**src/rtl/prime_detector_if.sv**
```systemverilog
// Handshake bundle for prime_detector_seq.
// The operand channel and the result channel each use a valid/ready pair.
//   in_valid / in_ready / in_data         operand n, WIDTH-bit unsigned
//   out_valid / out_ready                 result transfer
//   out_prime / out_factor                1 = prime; smallest factor >1 if composite, else 0
// The master modport belongs to the producer/consumer side.
// The slave modport belongs to the detector.
interface prime_detector_if #(
  parameter int WIDTH = 8
);
  logic             in_valid;
  logic             in_ready;
  logic [WIDTH-1:0] in_data;
  logic             out_valid;
  logic             out_ready;
  logic             out_prime;
  logic [WIDTH-1:0] out_factor;

  modport master (
    output in_valid, in_data, out_ready,
    input  in_ready, out_valid, out_prime, out_factor
  );

  modport slave (
    input  in_valid, in_data, out_ready,
    output in_ready, out_valid, out_prime, out_factor
  );
endinterface

```
**src/rtl/prime_detector_seq.sv**
```systemverilog
// Sequential prime detector using trial division.
// One operand is accepted over the bus input handshake. Divisors d = 2..floor(sqrt(n))
// are tried in turn. A single restoring divider, producing one quotient bit per cycle,
// is shared by all divisors. The result comes back over the bus output handshake.
// Ports:
//   clk    rising-edge clock
//   rst_n  asynchronous active-low reset; it aborts any operation in flight
//   bus    prime_detector_if.slave (in_valid/in_ready/in_data, out_valid/out_ready/out_prime/out_factor)
// Parameter: WIDTH operand width, legal range 4..32.
// Build option: when PRIME_FASTPATH_EN is defined, the following cases resolve in the
// first CHECK cycle:
//   - operands below 8
//   - even operands (result: composite, factor 2)
// All other operands are tried against odd divisors only. Results are the same in both
// builds; only the latency differs.
module prime_detector_seq #(
  parameter int WIDTH = 8
) (
  input logic             clk,
  input logic             rst_n,
  prime_detector_if.slave bus
);

  localparam int CNT_W = $clog2(WIDTH);
  localparam logic [CNT_W-1:0] CNT_LAST = CNT_W'(WIDTH - 1);

`ifdef PRIME_FASTPATH_EN
  localparam logic [WIDTH-1:0] D_START = WIDTH'(3);
  localparam logic [WIDTH-1:0] D_STEP  = WIDTH'(2);
`else
  localparam logic [WIDTH-1:0] D_START = WIDTH'(2);
  localparam logic [WIDTH-1:0] D_STEP  = WIDTH'(1);
`endif

  typedef enum logic [1:0] {IDLE, CHECK, DIV, DONE} state_t;

  state_t           state;
  logic [WIDTH-1:0] n;        // latched operand
  logic [WIDTH-1:0] d;        // current trial divisor
  logic [WIDTH-1:0] quot;     // dividend shifts out of the top; quotient bits shift in at the bottom
  logic [WIDTH-1:0] rem;      // partial remainder; always < d
  logic [CNT_W-1:0] bit_cnt;  // quotient bit index within one division
  logic             out_valid_q;
  logic             out_prime_q;
  logic [WIDTH-1:0] out_factor_q;

  // Restoring-division step. The trial value needs one extra bit because rem can be up to d-1.
  logic [WIDTH:0]     trial;
  logic               trial_ge;
  logic [WIDTH-1:0]   rem_next;
  logic [2*WIDTH-1:0] d_sq;

  // NOTE: every variable driven in always_comb gets a value on every path, so no latch is inferred.
  always_comb begin
    trial    = {rem, quot[WIDTH-1]};
    trial_ge = (trial >= {1'b0, d});
    // When trial >= d the difference is < d, so a WIDTH-bit subtraction is exact.
    rem_next = trial_ge ? (trial[WIDTH-1:0] - d) : trial[WIDTH-1:0];
    // The square is formed at double width so it cannot overflow.
    d_sq     = {{WIDTH{1'b0}}, d} * {{WIDTH{1'b0}}, d};
  end

  // NOTE: sequential state uses non-blocking assignments only, so every register samples pre-edge values.
  // NOTE: the reset clears every register, including the datapath registers, so an aborted run leaves no residue.
  always_ff @(posedge clk or negedge rst_n) begin
    if (!rst_n) begin
      state        <= IDLE;
      n            <= '0;
      d            <= '0;
      quot         <= '0;
      rem          <= '0;
      bit_cnt      <= '0;
      out_valid_q  <= 1'b0;
      out_prime_q  <= 1'b0;
      out_factor_q <= '0;
    end else begin
      case (state)
        IDLE: begin
          if (bus.in_valid) begin
            n     <= bus.in_data;
            d     <= D_START;
            state <= CHECK;
          end
        end

        CHECK: begin
`ifdef PRIME_FASTPATH_EN
          // Fast cases resolve here rather than at accept.
          // This keeps their latency equal to that of the n<2 path.
          if (n < WIDTH'(8)) begin
            out_prime_q  <= (n[1] & ~n[2]) | (n[0] & n[2]);
            out_factor_q <= (n == WIDTH'(4) || n == WIDTH'(6)) ? WIDTH'(2) : '0;
            out_valid_q  <= 1'b1;
            state        <= DONE;
          end else if (!n[0]) begin
            out_prime_q  <= 1'b0;
            out_factor_q <= WIDTH'(2);
            out_valid_q  <= 1'b1;
            state        <= DONE;
          end else
`endif
          if (n < WIDTH'(2)) begin
            out_prime_q  <= 1'b0;
            out_factor_q <= '0;
            out_valid_q  <= 1'b1;
            state        <= DONE;
          end else if (d_sq > {{WIDTH{1'b0}}, n}) begin
            // No divisor up to floor(sqrt(n)) divided n.
            out_prime_q  <= 1'b1;
            out_factor_q <= '0;
            out_valid_q  <= 1'b1;
            state        <= DONE;
          end else begin
            quot    <= n;
            rem     <= '0;
            bit_cnt <= '0;
            state   <= DIV;
          end
        end

        DIV: begin
          quot    <= {quot[WIDTH-2:0], trial_ge};
          rem     <= rem_next;
          bit_cnt <= bit_cnt + CNT_W'(1);
          if (bit_cnt == CNT_LAST) begin
            if (rem_next == '0) begin
              out_prime_q  <= 1'b0;
              out_factor_q <= d;
              out_valid_q  <= 1'b1;
              state        <= DONE;
            end else begin
              d     <= d + D_STEP;
              state <= CHECK;
            end
          end
        end

        DONE: begin
          // The result is held until it transfers. There is no bypass into a new accept.
          if (bus.out_ready) begin
            out_valid_q <= 1'b0;
            state       <= IDLE;
          end
        end

        default: state <= IDLE;
      endcase
    end
  end

  assign bus.in_ready   = (state == IDLE);
  assign bus.out_valid  = out_valid_q;
  assign bus.out_prime  = out_prime_q;
  assign bus.out_factor = out_factor_q;

endmodule

```
**src/flat_wrapper.sv**
```systemverilog
// flat-port wrapper written by rule: the top's interface ports become plain ports
module prime_detector_seq_flat 
#(
  parameter int WIDTH = 8
)
  (clk, rst_n, bus_in_valid, bus_in_data, bus_out_ready, bus_in_ready, bus_out_valid, bus_out_prime, bus_out_factor);
  prime_detector_if #(.WIDTH(WIDTH)) bus_i ();
  input logic clk;
  input logic rst_n;
  input wire logic [$bits(bus_i.in_valid)-1:0] bus_in_valid;
  input wire logic [$bits(bus_i.in_data)-1:0] bus_in_data;
  input wire logic [$bits(bus_i.out_ready)-1:0] bus_out_ready;
  output wire logic [$bits(bus_i.in_ready)-1:0] bus_in_ready;
  output wire logic [$bits(bus_i.out_valid)-1:0] bus_out_valid;
  output wire logic [$bits(bus_i.out_prime)-1:0] bus_out_prime;
  output wire logic [$bits(bus_i.out_factor)-1:0] bus_out_factor;
  assign bus_i.in_valid = bus_in_valid;
  assign bus_i.in_data = bus_in_data;
  assign bus_i.out_ready = bus_out_ready;
  assign bus_in_ready = bus_i.in_ready;
  assign bus_out_valid = bus_i.out_valid;
  assign bus_out_prime = bus_i.out_prime;
  assign bus_out_factor = bus_i.out_factor;
  prime_detector_seq #(.WIDTH(WIDTH)) u_core (.clk(clk), .rst_n(rst_n), .bus(bus_i));
endmodule
```
**config.mk**
```make
export PLATFORM = asap7
export DESIGN_NAME = prime_detector_seq_flat
export DESIGN_NICKNAME = d
export VERILOG_FILES = /design/src/rtl/prime_detector_if.sv /design/src/rtl/prime_detector_seq.sv /design/src/flat_wrapper.sv
export SDC_FILE = /design/constraint.sdc
export NUM_CORES = 1
export LEC_CHECK = 0
export BUFFER_PORTS_ARGS = -buffer_cell BUFx2_ASAP7_75t_R
export CAP_MARGIN = 30
export CORE_MARGIN = 1
export CORE_UTILIZATION = 61
export CORNER = BC
export CTS_BUF_LIST = BUFx4_ASAP7_75t_R
export DETAILED_ROUTE_END_ITERATION = 6
export PLACE_DENSITY = 0.84
export SLEW_MARGIN = 5
export SYNTH_ARGS = -nofsm -noshare
export SYNTH_HDL_FRONTEND = slang
export SYNTH_SLANG_ARGS = --single-unit
export TNS_END_PERCENT = 30
```
**constraint.sdc**
```tcl
# times in ps, capacitances in fF
create_clock -name clk -period 710 [get_ports clk]
set_clock_uncertainty 15 [all_clocks]
set_input_delay 71 -clock clk [delete_from_list [all_inputs] [get_ports clk]]
set_output_delay 71 -clock clk [all_outputs]
set_load 1 [all_outputs]
```
Word level (Yosys, flattened, before mapping)
Index checks and enable logic that the tools add are counted.
- equality and inequality tests: 12
- multiply operators: 1
- muxes and demuxes: 36
- reduce and logical (&&, ||, !) cells: 11
- $lt $le $gt $ge: 3
- $add $sub $neg: 3
- operator list (cell ; number):
    2-to-1 mux 8 bit ; 12
    one-hot mux 8 bit (2 select lines) ; 4
    > comparator 16 x 8 -> 1 bit ; 1
    multiplier 8 x 8 -> 16 bit ; 1
    2-to-1 mux 2 bit ; 5
    inequality test 2 bit, second input constant ; 5
    greater-or-equal comparator 9 x 8 -> 1 bit ; 1
    2-to-1 mux 1 bit ; 9
    adder 8 x 1 -> 8 bit, second input constant ; 1
    logical NOT 8 bit ; 1
    < comparator 8 x 2 -> 1 bit, second input constant ; 1
    one-hot mux 2 bit (4 select lines) ; 1
    AND reduction 4 bit ; 2
    subtractor 8 bit ; 1
    2-to-1 mux 3 bit ; 2
    one-hot mux 3 bit (2 select lines) ; 1
    AND reduction 3 bit ; 2
    AND reduction 5 bit ; 1
    equality test 2 bit, second input constant ; 2
    inequality test 2 x 1 -> 1 bit, second input constant ; 2
    nonzero test 2 bit ; 2
    adder 3 x 1 -> 3 bit, second input constant ; 1
    equality test 3 bit, second input constant ; 1
    inequality test 3 x 1 -> 1 bit, second input constant ; 1
    other kinds (6) ; 6
- register bits after elaboration: 47
- output and inout port bits: 11
- bits of input ports: 12
- word-level logic and storage cells: 75

Longest topological paths before layout
- word-level depth: 6
- gate-level depth with buffers: 22
- depth with buffers taken out: 16

Worst setup path before layout
Ideal clock, no wire load.
- kind: register -> register
- from: register u_core.d[3]
- to: register u_core.out_factor_q[0], in the netlist u_core.bus.out_factor[0]
- clock period less this slack: 610.4 ps
- path buffers: 4
- data arrival time: 579.6 ps
- slack: 99.6 ps
- setup time: 15.7 ps
- stages on the path, launching flop included: 20
- path through: DFFASRHQNx1 BUFx6f BUFx2 OR2x2 BUFx2 XNOR2x2 XNOR2x2 FAx1 FAx1 FAx1 AND2x2 OR4x1 AO32x1 AO21x1 AO221x1 AOI211x1 AND3x4 BUFx12f NOR3x2 OAI22x1
- cells in the longest elaborated chain, start to end: 5
- elaborated cells between the ends (all ways): 9
- those cells by class: 1 x add/sub; 1 x mul; 2 x order compare; 2 x eq/ne; 1 x mux; 2 x reduce/logical
- RTL lines (what ; line ; text):
    start: declaration ; prime_detector_seq.sv:39 ; logic [WIDTH-1:0] d;
    start signal: assignment ; prime_detector_seq.sv:132 ; d <= d + D_STEP;
    branches (longest 4 deep; another with multiplier 8 x 8 -> 16 bit) ; n/a ;
    AND reduction 4 bit (no source line) * ; n/a ;
    end signal: assignment ; prime_detector_seq.sv:75 ; out_factor_q <= '0;
    end signal: assignment ; prime_detector_seq.sv:104 ; out_factor_q <= '0;
    end signal: assignment ; prime_detector_seq.sv:128 ; out_factor_q <= d;
    end: declaration ; prime_detector_seq.sv:45 ; logic [WIDTH-1:0] out_factor_q;
Every way passes the cells marked *.
A chain may end at the register's enable or synchronous reset.

Final worst setup path
- from: register u_core.d[7]
- to: register u_core.out_factor_q[3], in the netlist u_core.bus.out_factor[3]
Same word-level chain as after synthesis.

==> impl_metrics.ini <==
[run_status]
status = finished clean

[synth]
synth_area_leaders = DFFASRHQNx1 26%, XNOR2x2 5.2%, AO31x2 4.5%, NAND2x1 3.9%, AO21x1 3.7%
synth-compound-area-share = 0.271
ys_warn_count = 1
seq_area_frac_synth = 0.263
synth_xor_area_frac = 0.0830
ys_seq_elements = 47
synth_top_cell_by_area = DFFASRHQNx1
synth_comb_area_leader = compound AO/OA/AOI/OAI gates
ys_types = 46
synth_fa_ha_area_frac = 0.0556
synthSimpleGateAreaFrac = 0.242
yosysTopAreaCellShare = 0.263
syn_inst = 503
netlist_area_um2 = 67.7
synth_area_per_cell_um2 = 0.135

[grt]
use_m2 = 0.247
grt_pass1_wl_um = 2100
grt-busiest-layer = M2
grt_max_degree = 48
grtUsagem3 = 0.222
use_m4 = 0.0146
grt_pass1_vias = 4320
overflow = 0
grt_usage = 0.103

[drt]
remaining_drc_errors = 0
routed_wl_um = 1300
wire_per_inst_um = 2.08
first_pass_iters = 4
vias_per_cell = 7.60
drt_iter0_drc = 136
antenna_left = 0
routed-via-count = 4759

[critical_path]
worstPathRequired_ps = 726
cp.arrival_ps = 662
r2r_start = u_core.d[7]$_DFFE_PN0P_
ff2ff_setup_slack_ps = 64
cp-endpoint = u_core.bus.out_factor[3]$_DFFE_PN0P_
path_depth = 14
cp-startpoint = u_core.d[7]$_DFFE_PN0P_
start_kind = flip-flop
worst-path-buf-inv = 0
crit_chain = OR2x2 -> FAx1 -> FAx1 -> FAx1 -> FAx1 -> NAND2x1 -> AND4x1 -> OR3x1 -> OA211x2 -> OR3x1 -> AOI211x1 -> AND3x4 -> OR4x1 -> OAI22x1
crit_family = adder cells
reg2reg_depth = 14
path_class = reg2reg
cp-end-kind = flip-flop
cpMostUsedCell = FAx1
slowest_stage = FAx1
slowest_delay_ps = 99
r2r_end = u_core.bus.out_factor[3]$_DFFE_PN0P_
critPathMaxFanout = 30

[floorplan]
core.rowCount = 38
pin_count = 23
die_x_um = 12.5
die_area_um2 = 157
die_h_um = 12.5
initial_core_util = 0.630
core_area_um2 = 107

[clocking]
cts_hold_buffers = 0
cts-htree-levels = 2
cts_buffers = 5
cts.sinks = 47
cts_resized = 0
tritoncts = built
cts_setup_buffers = 0
root_buffer = BUFx4
clkTransAtPathRegs_ps = 26
insertion_delay_ps = 46
clockBufferDepth = 2

[timing]
hold_violations = 0
drv_slew = 0
worst_pin_slew_ps = 183
setup_violations = 0
max_clock_freq_ghz = 1.55
holdWs_ps = 19.4
rsz0062_at_grt = false
tns_ps = 0
setup_ws_ps = 63.7
finalCritPeriodShare = 0.910
fin_crit_ps = 646
maxSlewHeadroom = 0.429

[place]
dpl-instance-area_um2 = 70.6
gp_congestion = 0.586
hpwlAfterDp_um = 977
io_buffers = 22
dp_slack_ps = 70.4

[worst_hold_path]
hold_class = in2reg

[final_layout]
finalNetCount = 573
stdcell_area_um2 = 71.6
area_growth_pct = 5.86
drive_gt1_frac = 0.338
diodes = 0

[power]
powerDensity_mw_per_mm2 = 9690
max-vdd-ir-drop_mv = 5.11
p_leak_nw = 40.5

[run]
cap_violations = 0
[cells in the final DEF, fill, tap and decap left out, drive strengths merged]
master      n
AND4        6
AO31       13
OA22        2
AOI22       3
OAI21      16
FA         12
XOR2       13
AO211       1
DFFASRHQN  47
AOI21       5
BUF        34
OR4        15
NAND3       1
AND3       23
CKINVDC     1
OA21       16
AND2       18
INV        54
OR2        25
AO221       6
NOR2       29
AOI221      3
AO32        2
NOR3        4
OR3        21
OA221       2
NAND2      30
AOI211      4
AO22        2
MAJ        10
OA211      13
OAI22       9
AO21       31
XNOR2      22
OR5         3
OA31        7
TIEHI      47
[cell families after synthesis]
logic type	after synthesis
AND/OR/NAND/NOR	175
AO/OA/AOI/OAI	135
buffers and inverters	88
flip-flops	47
XOR/XNOR	35
adder cells (fa/ha/maj)	22
other	1
[per-layer routing]
metal | wire [um] | up-vias
M7 | 0 | -
M6 | 0 | 0
M5 | 16 | 0
M4 | 137 | 24
M3 | 688 | 323
M2 | 458 | 2648
M1 | - | 1764
[through the flow]
| stage | util | power (W) | std cells |
|---|---|---|---|
| after floorplan | - | 0.000613 | 549 |
| after global placement | 0.657 | 0.000628 | 618 |
| after detailed placement | 0.657 | 0.000635 | 618 |
| after CTS | 0.666 | 0.000691 | 626 |
| after global routing | 0.666 | 0.000717 | 626 |
| final | 0.666 | 0.000694 | 626 |
[worst min-delay path by stage]
stage | startpoint | to | cells past startpoint
CTS | bus_in_data[7] | u_core.n[7]$_DFFE_PN0P_ | 2
detailed placement | u_core.bus.out_prime$_DFFE_PN0P_ | u_core.bus.out_prime$_DFFE_PN0P_ | 1
floorplan | u_core.bus.out_prime$_DFFE_PN0P_ | u_core.bus.out_prime$_DFFE_PN0P_ | 1
finish | bus_in_data[4] | u_core.n[4]$_DFFE_PN0P_ | 2
global placement | u_core.bus.out_prime$_DFFE_PN0P_ | u_core.bus.out_prime$_DFFE_PN0P_ | 1
global route | bus_in_data[7] | u_core.n[7]$_DFFE_PN0P_ | 2
[sequential cells by signal, indices dropped and copies added (netlist names)]
signal,count
u_core.rem,8
u_core.bus.out_valid,1
u_core.bus.out_factor,8
u_core.n,8
u_core.state,2
u_core.bit_cnt,3
u_core.bus.out_prime,1
u_core.d,8
u_core.quot,8
[Yosys cell counts (all sizes together)]
master,number
INV,52
DFFASRHQN,47
BUF,36
AO21,31
NAND2,30
NOR2,29
OR2,25
AND3,23
XNOR2,22
OR3,21
AND2,18
OA21,16
OAI21,16
OR4,15
AO31,13
OA211,13
XOR2,13
FA,12
MAJ,10
OAI22,9
OA31,7
AND4,6
AO221,6
AOI21,5
AOI211,4
NOR3,4
AOI221,3
AOI22,3
OR5,3
AO22,2
AO32,2
OA221,2
OA22,2
AO211,1
NAND3,1
TIEHI,1
[where the power goes]
part	total (W)	switching (W)	internal, W	leakage (nW)
Clock	0.0000571	0.0000370	0.0000201	0.589
Sequential	0.000191	0.0000557	0.000135	5.17
Combinational	0.000446	0.000226	0.000219	34.7
Total	0.000694	0.000319	0.000375	40.5
[worst reg2reg max path, delay by kind of cell, from the launching register on]
family                   cells  stage delay, ps
AND/OR/NAND/NOR              7             233
AO/OA/AOI/OAI                3              59
adder cells (fa/ha/maj)      4             256
flip-flops                   1              72
[area by class of cell]
class	instances	area, um2
Multi-Input combinational cell	367	44.1
Fill cell	534	35.9
Sequential cell	47	17.8
Inverter	52	2.27
Timing Repair Buffer	29	2.22
Tap cell	76	2.22
Tie cell	47	2.06
Clock buffer	5	0.510
Clock inverter	3	0.481
(Power assumes the default switching activity.)
